[src/rtl/game_sequencer.sv]
// rtl/game_sequencer.sv - dino game flow controller: button debounce, IDLE/RUN/OVER FSM, speed ramp
//
// Purpose:
//   Owns the IDLE / RUN / OVER game state. The raw button is synchronised and
//   debounced into a single-cycle press pulse. The datapath is paced on the
//   renderer's frame tick, and scroll speed ramps up while the game runs.
//
// Ports:
//   clk          in   system clock
//   rst_n        in   asynchronous active-low reset
//   btn1         in   raw asynchronous button, 1 = pressed
//   frame_tick   in   one-cycle pulse per rendered frame
//   collision    in   dino/obstacle overlap level, sampled on frame_tick
//   gameon       out  high while in RUN
//   restart      out  one-cycle pulse on every entry to RUN
//   jump_req     out  one-cycle pulse per accepted press in RUN
//   scroll_step  out  obstacle pixels moved per frame
//   state        out  00 IDLE, 01 RUN, 10 OVER

module game_sequencer #(
    parameter int DEBOUNCE_CYCLES      = 270000,
    parameter int FRAMES_PER_SPEEDUP   = 200,
    parameter int MAX_SPEED            = 8,
    parameter int GAMEOVER_HOLD_FRAMES = 90
) (
    input  logic       clk,
    input  logic       rst_n,
    input  logic       btn1,
    input  logic       frame_tick,
    input  logic       collision,
    output logic       gameon,
    output logic       restart,
    output logic       jump_req,
    output logic [3:0] scroll_step,
    output logic [1:0] state
);

    localparam int DW = (DEBOUNCE_CYCLES > 1) ? $clog2(DEBOUNCE_CYCLES) : 1;
    localparam int FW = (FRAMES_PER_SPEEDUP > 1) ? $clog2(FRAMES_PER_SPEEDUP) : 1;
    // hcnt must be able to hold the saturation value itself, not just values below it.
    localparam int HW = (GAMEOVER_HOLD_FRAMES > 0) ? $clog2(GAMEOVER_HOLD_FRAMES + 1) : 1;

    localparam logic [DW-1:0] DCNT_LAST = DW'(DEBOUNCE_CYCLES - 1);
    localparam logic [FW-1:0] FCNT_LAST = FW'(FRAMES_PER_SPEEDUP - 1);
    localparam logic [HW-1:0] HOLD_DONE = HW'(GAMEOVER_HOLD_FRAMES);
    localparam logic [3:0]    STEP_MAX  = 4'(MAX_SPEED);

    typedef enum logic [1:0] {
        ST_IDLE = 2'b00,
        ST_RUN  = 2'b01,
        ST_OVER = 2'b10
    } state_e;

    // ------------------------------------------------------------------
    // Two-flop synchroniser
    // ------------------------------------------------------------------
    logic sync1_q;
    logic s_q;

    always_ff @(posedge clk or negedge rst_n) begin
        if (!rst_n) begin
            sync1_q <= 1'b0;
            s_q     <= 1'b0;
        end else begin
            sync1_q <= btn1;
            s_q     <= sync1_q;
        end
    end

    // ------------------------------------------------------------------
    // Debounce: db follows s only after s has differed from it for
    // DEBOUNCE_CYCLES consecutive cycles. Any return to db restarts the count.
    // ------------------------------------------------------------------
    logic [DW-1:0] dcnt_q, dcnt_d;
    logic          db_q, db_d;
    logic          db_last_q;
    logic          press_q;

    always_comb begin
        dcnt_d = '0;
        db_d   = db_q;
        if (s_q != db_q) begin
            if (dcnt_q == DCNT_LAST) begin
                db_d   = s_q;
                dcnt_d = '0;
            end else begin
                dcnt_d = dcnt_q + 1'b1;
            end
        end
    end

    always_ff @(posedge clk or negedge rst_n) begin
        if (!rst_n) begin
            dcnt_q    <= '0;
            db_q      <= 1'b0;
            db_last_q <= 1'b0;
            press_q   <= 1'b0;
        end else begin
            dcnt_q    <= dcnt_d;
            db_q      <= db_d;
            db_last_q <= db_q;
            // Rising edge of the debounced level only; releases produce nothing.
            press_q   <= db_q & ~db_last_q;
        end
    end

    // ------------------------------------------------------------------
    // Game FSM with registered outputs
    // ------------------------------------------------------------------
    state_e        state_q;
    logic          gameon_q;
    logic          restart_q;
    logic          jump_q;
    logic [3:0]    step_q;
    logic [FW-1:0] fcnt_q;
    logic [HW-1:0] hcnt_q;

    always_ff @(posedge clk or negedge rst_n) begin
        if (!rst_n) begin
            state_q   <= ST_IDLE;
            gameon_q  <= 1'b0;
            restart_q <= 1'b0;
            jump_q    <= 1'b0;
            step_q    <= 4'd1;
            fcnt_q    <= '0;
            hcnt_q    <= '0;
        end else begin
            restart_q <= 1'b0;
            jump_q    <= 1'b0;
            case (state_q)
                ST_IDLE: begin
                    if (press_q) begin
                        state_q   <= ST_RUN;
                        gameon_q  <= 1'b1;
                        restart_q <= 1'b1;
                        step_q    <= 4'd1;
                        fcnt_q    <= '0;
                    end
                end
                ST_RUN: begin
                    if (frame_tick && collision) begin
                        // Collision wins over a same-cycle press: no jump is issued.
                        state_q  <= ST_OVER;
                        gameon_q <= 1'b0;
                        hcnt_q   <= '0;
                    end else begin
                        if (press_q) begin
                            jump_q <= 1'b1;
                        end
                        if (frame_tick) begin
                            if (fcnt_q == FCNT_LAST) begin
                                fcnt_q <= '0;
                                if (step_q < STEP_MAX) begin
                                    step_q <= step_q + 4'd1;
                                end
                            end else begin
                                fcnt_q <= fcnt_q + 1'b1;
                            end
                        end
                    end
                end
                ST_OVER: begin
                    if (press_q && (hcnt_q == HOLD_DONE)) begin
                        state_q   <= ST_RUN;
                        gameon_q  <= 1'b1;
                        restart_q <= 1'b1;
                        step_q    <= 4'd1;
                        fcnt_q    <= '0;
                    end else if (frame_tick && (hcnt_q != HOLD_DONE)) begin
                        // Presses during the hold-off are simply dropped, never queued.
                        hcnt_q <= hcnt_q + 1'b1;
                    end
                end
                default: begin
                    state_q  <= ST_IDLE;
                    gameon_q <= 1'b0;
                end
            endcase
        end
    end

    assign gameon      = gameon_q;
    assign restart     = restart_q;
    assign jump_req    = jump_q;
    assign scroll_step = step_q;
    assign state       = state_q;

endmodule

[config.mk]
export PLATFORM = asap7
export DESIGN_NAME = game_sequencer
export DESIGN_NICKNAME = d
export VERILOG_FILES = /design/src/rtl/game_sequencer.sv
export SDC_FILE = /design/constraint.sdc
export NUM_CORES = 1
export LEC_CHECK = 0
export ABC_AREA = 1
export BUFFER_PORTS_ARGS = -buffer_cell BUFx4_ASAP7_75t_R
export CORE_ASPECT_RATIO = 1.75
export CORE_MARGIN = 2
export CORE_UTILIZATION = 66
export CORNER = WC
export DETAILED_ROUTE_END_ITERATION = 6
export HOLD_SLACK_MARGIN = 8.0
export PLACE_DENSITY_LB_ADDON = 0.2
export SLEW_MARGIN = 40
export SYNTH_ARGS = -nofsm -noshare
export SYNTH_HDL_FRONTEND = slang
export SYNTH_SLANG_ARGS = --single-unit
[constraint.sdc]
# times in ps, capacitances in fF
create_clock -name clk -period 1021 [get_ports clk]
set_input_delay 204.2 -clock clk [delete_from_list [all_inputs] [get_ports clk]]
set_output_delay 204.2 -clock clk [all_outputs]
set_load 1 [all_outputs]
### Word-level counts from Yosys, hierarchy flattened

Cells that the tools add are included.

* bits in registers: 48
* logic and storage cells: 79
* output and inout bits: 9

* add/subtract/negate cells: 4
* bitwise operators: 2
* $lt $le $gt $ge: 1
* equal/unequal tests: 16
* muxes and demuxes: 32
* reduce and logical (&&, ||, !) cells: 11

Operators by type and width (number)
* $mux W8: 5
* $mux W19: 2
* $mux W4: 6
* $pmux W8 S3: 1
* $mux W7: 3
* $add A19 B1 Y19 const B: 1
* $eq A19 B19 Y1 const B: 1
* $ne A2 B2 Y1 const B: 9
* $pmux W7 S2: 1
* $pmux W4 S3: 1
* $add A8 B1 Y8 const B: 1
* $eq A8 B8 Y1 const B: 1
* $add A7 B1 Y7 const B: 1
* $eq A7 B7 Y1 const B: 1
* $mux W1: 7
* $ne A7 B7 Y1 const B: 1
* $reduce_and A7 Y1: 1
* $mux W2: 3
* $pmux W2 S3: 1
* $reduce_and A5 Y1: 1
* $add A4 B1 Y4 const B: 1
* $lt A4 B4 Y1 const B: 1
* $reduce_and A4 Y1: 1
* $logic_and A1 B1 Y1: 3
* 12 further kinds: 12

### Depth between registers and ports, before layout

Gate-level depths: netlist (run 1).

* depth in word-level cells: 6
* mapped depth: 9
* mapped depth without buffers: 9

### Least setup slack after synthesis (run 1)

OpenSTA, ideal clock, no wires.

* path type: input-to-reg
* from: input frame_tick
* to: register fcnt_q[0]
* path slack: 565.3 ps
* cell stages on the path: 5
* setup time: 35.2 ps
* data arrival time: 420.5 ps
* data required time: 985.8 ps
* path through: INVx1 -> OA21x2 -> AND2x2 -> OAI21x1 -> OA21x2

* word-level cells in the longest chain between the ends: 3
* elaborated cells between the ends (all ways): 4
* classes of those cells: 2 x eq/ne; 2 x reduce/logical

RTL lines
* from (decl): RTL line 29 `input logic frame_tick,`
* $logic_and A1 B1 Y1: RTL line 141 `if (frame_tick && collision) begin`
* $ne A2 B2 Y1 (no source line)
* $reduce_and A5 Y1 (no source line) *
* to (signal assigned): RTL line 157 `fcnt_q <= fcnt_q + 1'b1;`
* to (decl): RTL line 115 `logic [FW-1:0] fcnt_q;`

Every way passes the cells marked *; elsewhere a longest branch is shown, timed or not.
A chain may end at the register's enable or synchronous reset.

### Final worst setup path (run 1)

* from: register gameon_q, in the netlist gameon
* to: output gameon

RTL lines
* from (decl): RTL line 111 `logic gameon_q;`
* from (signal assigned): RTL line 121 `gameon_q <= 1'b0;`
* from (signal assigned): RTL line 134 `gameon_q <= 1'b1;`
* from (signal assigned): RTL line 144 `gameon_q <= 1'b0;`
* to (decl): RTL line 31 `output logic gameon,`

No word-level cell between the ends.

==> results of run 1 <==
synthesized netlist by cell type:
master,number
AND4x1_ASAP7_75t_R,4
AND3x1_ASAP7_75t_R,18
TIEHIx1_ASAP7_75t_R,1
INVx3_ASAP7_75t_R,1
INVx2_ASAP7_75t_R,1
BUFx2_ASAP7_75t_R,4
INVx4_ASAP7_75t_R,2
AND3x4_ASAP7_75t_R,1
DFFASRHQNx1_ASAP7_75t_R,47
NOR2x2_ASAP7_75t_R,5
NAND3x1_ASAP7_75t_R,8
NAND2x2_ASAP7_75t_R,2
XOR2x2_ASAP7_75t_R,9
AOI21x1_ASAP7_75t_R,10
INVx1_ASAP7_75t_R,50
NOR3x1_ASAP7_75t_R,3
OAI21x1_ASAP7_75t_R,28
INVx5_ASAP7_75t_R,1
OR4x2_ASAP7_75t_R,1
OA21x2_ASAP7_75t_R,5
NAND2x1_ASAP7_75t_R,28
OAI22x1_ASAP7_75t_R,2
AO21x1_ASAP7_75t_R,14
OR3x1_ASAP7_75t_R,4
AND2x2_ASAP7_75t_R,12
OR4x1_ASAP7_75t_R,1
XNOR2x2_ASAP7_75t_R,2
NOR2x1_ASAP7_75t_R,33
OR2x2_ASAP7_75t_R,2
AOI211x1_ASAP7_75t_R,2
OR5x1_ASAP7_75t_R,1
critical path, cell delays in order, from the launching register on:
cell and delay, ps:
DFFASRHQNx1_ASAP7_75t_R 149, INVx5_ASAP7_75t_R 34, BUFx4_ASAP7_75t_R 49
power breakdown:
part           leakage, nW  internal [mW]  switching (mW)  total, mW
clock                 11.3        0.00833          0.0138     0.0221
combinational          368        0.00847          0.0122     0.0210
sequential            90.7         0.0312         0.00523     0.0365
flip-flops by register name, summed over array words and instances (netlist names), 4 cells and up:
register and flops:
dcnt_q 19, fcnt_q 8, hcnt_q 7, scroll_step 4
layer usage:
layer,up-vias,wire [um]
M1,1036,-
M2,1498,199
M3,109,429
M4,18,36
M5,0,15
M6,0,0
M7,-,0
cell families after synthesis:
logic type | Yosys count | share of synthesized area (%)
buffers and inverters | 59 | 6.950
other | 1 | 0.1053
DFF | 47 | 42.89
xor gates and xnor gates | 11 | 4.247
and+or+nand+nor | 123 | 29.41
AOI/OAI and AO/OA | 61 | 16.39
cell type report:
cell class                      count  area [sq um]  area share [%]
Tie cell                           47         2.056           4.325
Tap cell                           76         2.216           4.663
Inverter                           55         2.595           5.460
Multi-Input combinational cell    195         20.79           43.74
Clock buffer                        7        0.6415           1.350
Clock inverter                      1       0.08748          0.1840
Timing Repair Buffer               13         1.327           2.791
Sequential cell                    47         17.82           37.48
final timing paths:
kind	startpoint	to	slack (ps)	cells past startpoint
setup / recovery	gameon	gameon	495	2
hold / removal	sync1_q	s_q	66	1
setup reg to reg	gameon	hcnt_q[1]	543	7
hold reg to reg	sync1_q	s_q	66	1
max in group asynchronous	rst_n	scroll_step[0]	787	1
min in group asynchronous	rst_n	fcnt_q[3]	135	1
cell usage in the layout, fill, tap and decap left out, drive strengths merged, types with 3 or more instances in the layout:
master	n
AO21	14
OR3	4
INV	56
AOI21	10
XOR2	9
BUF	20
AND4	4
TIEHI	47
OA21	5
NAND2	30
AND3	19
OAI21	28
AND2	12
NOR3	3
DFFASRHQN	47
NAND3	8
NOR2	38
metrics by stage:
step | hold WS (ps) | util [%] | worst slack (ps)
2_1_floorplan | 67.23 | - | 565.3
3_3_place_gp | 68.11 | 76.79 | 512.3
3_5_place_dp | 69.09 | 76.79 | 506.4
4_1_cts | 67.00 | 77.99 | 492.8
5_1_grt | 68.99 | 77.99 | 479.8
6_report | 66.39 | 77.99 | 494.8
==> results.json, run 1 <==
{
  "status": "finished, final reports clean",
  "syn_area_per_cell_sq_um": 0.1375,
  "groute.layer.m2.usage_pct": 10.11,
  "initial_utilization_pct": 68.16,
  "cts_setup_buffers": 0,
  "clockBufferDepth": 2,
  "cts_repair_resize_count": 0,
  "routabilityCongestion": 0.5710,
  "dpl_cell_area_sq_um": 46.80,
  "hold_path_class": "reg2reg",
  "synth-seq-area-share_pct": 42.89,
  "floorplan.io_pins": 14,
  "cp-end-kind": "primary output",
  "final_design_area_no_fill_sq_um": 47.53,
  "core_region_area_sq_um": 60.94,
  "routed_len_inst_um": 1.542,
  "numPortBuffers": 13,
  "clock-sinks": 47,
  "final_cell_count_no_fill": 441,
  "timing_max_transition_violations_final": 0,
  "synth-seq-cells": 47,
  "crit_path_start_kind": "flip-flop",
  "synthesis.instances": 302,
  "globalRoutem4Util_pct": 1.294,
  "cts_tree": "done",
  "path_max_fanout": 8,
  "synth.largest_area_cell": "DFFASRHQNx1_ASAP7_75t_R",
  "place_inst": 433,
  "ys_top_cells_by_area": "DFFASRHQNx1_ASAP7_75t_R, OAI21x1_ASAP7_75t_R, NOR2x1_ASAP7_75t_R",
  "crit_type": "reg2out",
  "drtAntennaViolNets": 0,
  "worst_slew_margin_rel_pct": 46.57,
  "mappedNetlistArea_sq_um": 41.54,
  "critical_path_arrival_ps": 322,
  "setup_tns_ps": 0,
  "floorplan.die_area_sq_um": 144.9,
  "dr_total_vias": 2661,
  "ys_warn_count": 1,
  "layout-area-overhead-vs-synth_pct": 14.43,
  "dp_hpwl_um": 538.5,
  "finalWorstPathRequiredPeriod_ps": 526.2,
  "global_route_wire_length_before_repair_um": 1138,
  "rows": 38,
  "grt_start_max_net_pins": 48,
  "finalHoldViolations": 0,
  "routed_wirelength_um": 680,
  "drive_gt1_share_pct": 17.81,
  "antenna_cells": 0,
  "cts_hold_buffers": 0,
  "worst_skew_pair.late_latency_ps": 88,
  "clock.fmax_mhz": 1901,
  "synth.top_cell.area_share_pct": 42.89,
  "grt-busiest-layer": "M3",
  "finClkSkew_ps": 11.25,
  "power_leakage_nw": 470.4,
  "first_pass_iters": 3,
  "global_route.usage.m3_pct": 15.23,
  "number_of_global_route_vias_before_repair": 2562,
  "overflow": 0,
  "num-nets-final": 369,
  "setup_repair_after_global_routing_missed_its_margin": "no",
  "setup_viol_count_final": 0,
  "clk_root_buffer_cell": "BUFx2_ASAP7_75t_R",
  "min_period_over_period_pct": 51.53,
  "cts-buffers-inserted": 5,
  "n_fill_cell": 329,
  "total_global_routing_track_utilization_pct": 6.017,
  "drt_iter0_drc": 34,
  "critPathRequiredTime_ps": 817,
  "pwr_per_cell_area_nw_per_um2": 1676,
  "drcViolationCount": 0,
  "ir_drop_v": 0.0006113,
  "cts.htree.levels": 2,
  "worst_slew_pin_slew_ps": 171.0,
  "floorplan.die.width_um": 9.996,
  "cap_viol_max_count": 0,
  "clk_transition_reported_paths_ps": 70,
  "ys_types": 31,
  "chipHeight_um": 14.49,
  "pwr_total_mw": 0.07966,
  "routed_via_density": 6.034
}
Note: power is estimated with default switching activity, not from simulation.
==> inputs of run 2 (changes only) <==
Settings changed: CORE_UTILIZATION 66 to 55.
Clock period 1021 ps to 435 ps, I/O delays scaled along.
==> run 2 against run 1 <==
Sequential cell count did not move. Largest power group unchanged. Sequential power is 130% higher. Wire length is 1.3% higher. Final area increased by 3.8%. Power grew to 2.5 times the previous value.
==> results.json, run 2 (synthesis results as in run 1) <==
{
  "ir_drop_v": 0.001994,
  "drt_iter0_drc": 40,
  "grt_start_max_net_pins": 48,
  "dp_hpwl_um": 541.3,
  "clockBufferDepth": 2,
  "setup_repair_after_global_routing_missed_its_margin": "no",
  "initial_utilization_pct": 57.91,
  "cts.htree.levels": 2,
  "finalHoldViolations": 0,
  "finClkSkew_ps": 5.864,
  "cts_tree": "done",
  "global_route_wire_length_before_repair_um": 1160,
  "routabilityCongestion": 0.5578,
  "antenna_cells": 0,
  "first_pass_iters": 4,
  "path_cells": "INVx4, NAND2x2, NOR2x1, NAND2x2, NAND2x1, NOR2x2, NOR2x2, NAND2x1, OAI21x1",
  "chipHeight_um": 15.50,
  "status": "finished, final reports clean",
  "cts-buffers-inserted": 5,
  "crit_type": "reg2reg",
  "floorplan.die_area_sq_um": 163.8,
  "holdWs_ps": 28.41,
  "number_of_global_route_vias_before_repair": 2689,
  "worst_slew_margin_rel_pct": 46.30,
  "routed_via_density": 5.725,
  "dr_total_vias": 2662,
  "path_max_fanout": 9,
  "rows": 41,
  "critical_path_arrival_ps": 469,
  "regMostFlops": "dcnt_q",
  "mostFrequentLayoutCell": "INVx1_ASAP7_75t_R",
  "layout-area-overhead-vs-synth_pct": 18.78,
  "clk_transition_reported_paths_ps": 40,
  "worst_slew_pin_slew_ps": 171.8,
  "floorplan.io_pins": 14,
  "floorplan.die.width_um": 10.57,
  "pwr_per_cell_area_nw_per_um2": 4095,
  "cp_slowest_stage_delay_ps": 117,
  "clock-sinks": 47,
  "core_region_area_sq_um": 71.73,
  "routed_len_inst_um": 1.482,
  "clk_root_buffer_cell": "BUFx4_ASAP7_75t_R",
  "num-nets-final": 387,
  "power_leakage_nw": 504.3,
  "min_period_over_period_pct": 95.13,
  "drtAntennaViolNets": 0,
  "routed_wirelength_um": 689,
  "largest_register_ffs": 19,
  "timing_max_transition_violations_final": 0,
  "cp_slowest_cell": "DFFASRHQNx1_ASAP7_75t_R",
  "reg_top3": "dcnt_q: 19 flops, fcnt_q: 8 flops, hcnt_q: 7 flops",
  "critPathRequiredTime_ps": 491,
  "hold_path_class": "in2async",
  "crit_path_start_kind": "flip-flop",
  "drcViolationCount": 0,
  "worst_skew_pair.late_latency_ps": 83,
  "clock.fmax_mhz": 2416,
  "cap_viol_max_count": 0,
  "setup_tns_ps": 0,
  "overflow": 0,
  "most_used_cells_in_the_layout_excluding_fill_and_tap_cells": "INVx1_ASAP7_75t_R, DFFASRHQNx1_ASAP7_75t_R, TIEHIx1_ASAP7_75t_R",
  "total_global_routing_track_utilization_pct": 5.278,
  "critical_path_buf_inv_count": 1,
  "cp-end-kind": "flip-flop",
  "numPortBuffers": 13,
  "setup_viol_count_final": 0,
  "critPathTopFamily": "simple AND/OR/NAND/NOR gates",
  "finalWorstPathRequiredPeriod_ps": 413.8,
  "drive_gt1_share_pct": 21.67
}
==> run 2: changes by cell type in the layout (fill, tap and decap cells not counted), sizes merged <==
cell | previous run | this run
BUF | 20 | 38
==> run 2: where the power goes <==
group          total, mW  internal (mW)  switching (mW)  leakage [nW]
logic             0.0579         0.0236          0.0339           397
registers         0.0822         0.0732         0.00891          90.7
clock network     0.0620         0.0306          0.0313          16.9
total              0.202          0.127          0.0741           504
==> run 2: layout make-up <==
class | instances | area [sq um]
Clock buffer | 7 | 0.8894
Clock inverter | 1 | 0.07290
Fill cell | 406 | 22.39
Inverter | 55 | 2.595
Multi-Input combinational cell | 195 | 20.79
Sequential cell | 47 | 17.82
Tap cell | 82 | 2.391
Tie cell | 47 | 2.056
Timing Repair Buffer | 31 | 2.726
==> run 2: what timing repair did <==
item | in CTS | in global routing
hold buffers | 0 | 1
hold endpoints to repair | 0 | 1
setup buffers | 0 | 1
resized for setup | 0 | 0
endpoints found under the setup margin | 0 | 2
==> run 2: path summary, 6_finish.rpt <==
kind                       startpoint              to  slack (ps)  depth (start not counted)
setup / recovery            hcnt_q[1]       hcnt_q[6]          21                          9
hold / removal                  rst_n  scroll_step[2]          28                          1
setup reg to reg            hcnt_q[1]       hcnt_q[6]          21                          9
hold reg to reg               sync1_q             s_q          68                          1
max in group asynchronous       rst_n  scroll_step[0]         322                          1
min in group clk                 btn1         sync1_q          37                          2
==> run 2: metrics by stage <==
step	area [sq um]	util [%]	std cells	total power [mW]	worst slack (ps)
2_1_floorplan	43.55	-	348	0.1263	14.83
3_3_place_gp	48.16	67.13	455	0.1408	26.61
3_5_place_dp	48.16	67.13	455	0.1417	18.94
4_1_cts	49.12	68.48	463	0.2030	14.44
5_1_grt	49.34	68.78	465	0.2094	1.961
6_report	49.34	68.78	465	0.2020	21.17
==> run 2: layer usage <==
layer	GRT usage, %	up-vias	part of all wire (%)	wire, um
M1	-	1072	-	-
M7	0	-	0	0
M6	0	0	0	0
M2	9.161	1511	33	226
M5	1.641	0	2.6	18
M3	13.08	71	60	416
M4	1.211	8	4.1	28
==> inputs of run 3 (changes only) <==
Settings changed: REMOVE_ABC_BUFFERS set to 1.
==> run 3 against run 2 <==
Count of clock-buffer cells in the layout rose by 1. Critical endpoint is now scroll_step[1]. Non-clock buffer count rose by 1. Sequential cell count did not move.
==> results.json, run 3 (synthesis results as in run 1) <==
{
  "status": "finished, final reports clean",
  "finalWorstPathRequiredPeriod_ps": 411.2,
  "layout-area-overhead-vs-synth_pct": 18.85,
  "drcViolationCount": 0,
  "routed_wirelength_um": 684,
  "clockBufferDepth": 2,
  "worstRegToRegCells": 7,
  "path_cells": "INVx5, AND3x1, INVx1, NAND3x1, INVx1, NAND2x1, OAI21x1",
  "worst_slew_pin_slew_ps": 170.2,
  "global_route_wire_length_before_repair_um": 1165,
  "power_leakage_nw": 505.6,
  "worst-r2r-setup-slack_ps": 24,
  "final_design_area_no_fill_sq_um": 49.37,
  "drtAntennaViolNets": 0,
  "cp-end-kind": "flip-flop",
  "clk_transition_reported_paths_ps": 40,
  "core_region_area_sq_um": 71.73,
  "pwr_per_cell_area_nw_per_um2": 4044,
  "overflow": 0,
  "worst_slack_after_detailed_placement_ps": 28.18,
  "floorplan.io_pins": 14,
  "mostFrequentLayoutCell": "INVx1_ASAP7_75t_R",
  "cp_slowest_cell": "DFFASRHQNx1_ASAP7_75t_R",
  "finalHoldViolations": 0,
  "floorplan.die_area_sq_um": 163.8,
  "final_cell_count_no_fill": 466,
  "grt_start_max_net_pins": 48,
  "most_used_cells_in_the_layout_excluding_fill_and_tap_cells": "INVx1_ASAP7_75t_R, DFFASRHQNx1_ASAP7_75t_R, TIEHIx1_ASAP7_75t_R",
  "finClkSkew_ps": 5.812,
  "floorplan.die.width_um": 10.57,
  "timing.rr.end": "scroll_step[1]",
  "routabilityCongestion": 0.5785,
  "numPortBuffers": 13,
  "initial_utilization_pct": 57.91,
  "cp_slowest_stage_delay_ps": 142,
  "setup_repair_after_global_routing_missed_its_margin": "no",
  "clock-sinks": 47,
  "min_period_over_period_pct": 94.52,
  "setup_tns_ps": 0,
  "routed_via_density": 5.635,
  "ir_drop_v": 0.001876,
  "cts-buffers-inserted": 5,
  "number_of_global_route_vias_before_repair": 2643,
  "hold_path_class": "in2async",
  "cts_setup_buffers": 0,
  "antenna_cells": 0,
  "rr_startpoint": "gameon",
  "holdWs_ps": 26.78,
  "cts_hold_buffers": 0,
  "dpl_cell_area_sq_um": 48.36,
  "critical_path.endpoint": "scroll_step[1]",
  "cts.htree.levels": 2,
  "dp_hpwl_um": 550,
  "largest_register_ffs": 19,
  "chipHeight_um": 15.50,
  "cts_tree": "done",
  "timing.final.ws_setup_ps": 23.83,
  "rows": 41,
  "reg_top3": "dcnt_q: 19 flops, fcnt_q: 8 flops, hcnt_q: 7 flops",
  "num-nets-final": 388,
  "critical_path_arrival_ps": 490,
  "worst_slew_margin_rel_pct": 46.80,
  "beginning_of_the_critical_path": "gameon",
  "setup_viol_count_final": 0,
  "drive_gt1_share_pct": 21.88,
  "crit_path_start_kind": "flip-flop",
  "drt_iter0_drc": 66,
  "worst_skew_pair.late_latency_ps": 83,
  "routed_len_inst_um": 1.468,
  "place_inst": 457,
  "path_max_fanout": 8,
  "crit_type": "reg2reg",
  "critPathRequiredTime_ps": 514,
  "cap_viol_max_count": 0,
  "cts_repair_resize_count": 0,
  "clock.fmax_mhz": 2432,
  "total_global_routing_track_utilization_pct": 5.371,
  "regMostFlops": "dcnt_q",
  "timing_max_transition_violations_final": 0,
  "first_pass_iters": 2,
  "dr_total_vias": 2626,
  "timing.critical_path.mode_cell": "INVx1_ASAP7_75t_R",
  "clk_root_buffer_cell": "BUFx4_ASAP7_75t_R"
}
[run 3: cell types whose count changed in the layout (fill, tap and decap cells not counted), sizes merged]
| cell | previous run | this run |
|---|---|---|
| BUF | 38 | 40 |
| INV | 56 | 55 |
[run 3: metal layers]
| metal | track usage [%] | routed length [um] |
|---|---|---|
| M2 | 9.279 | 206 |
| M3 | 13.44 | 427 |
| M4 | 1.235 | 36 |
| M5 | 1.543 | 13 |
| M6 | 0 | 0 |
| M7 | 0 | 0 |
[run 3: area by class of cell]
class                           count  area (sq um)
Multi-Input combinational cell    195         20.79
Fill cell                         395         22.37
Clock buffer                        8        0.9331
Tie cell                           47         2.056
Timing Repair Buffer               32         2.785
Sequential cell                    47         17.82
Inverter                           55         2.595
Tap cell                           82         2.391
[run 3: power breakdown]
group          total, mW  switching, mW  internal [mW]
logic             0.0567         0.0330         0.0233
registers         0.0821        0.00879         0.0733
clock network     0.0608         0.0307         0.0301
total              0.200         0.0725          0.127
[run 3: per-stage QoR]
stage | power, mW | util, %
after detailed placement | 0.1409 | 67.42
after global placement | 0.1403 | 67.42
after floorplan | 0.1263 | -
final | 0.1996 | 68.82
after CTS | 0.2014 | 68.72
after global routing | 0.2084 | 68.82
[run 3: worst min-delay path by stage]
stage / from / endpoint / slack [ps]
after floorplan: rst_n / scroll_step[0] / 44
after global placement: sync1_q / s_q / 68
after detailed placement: sync1_q / s_q / 70
after CTS: btn1 / sync1_q / 9
after global routing: rst_n / scroll_step[1] / 29
final: rst_n / scroll_step[1] / 27
[run 3: critical path: cells and delay by family (launching register included)]
kind / cells / cell delay (ps)
buf+inv: 3 / 91
compound gates: 1 / 24
flops: 1 / 142
simple gates: 3 / 150
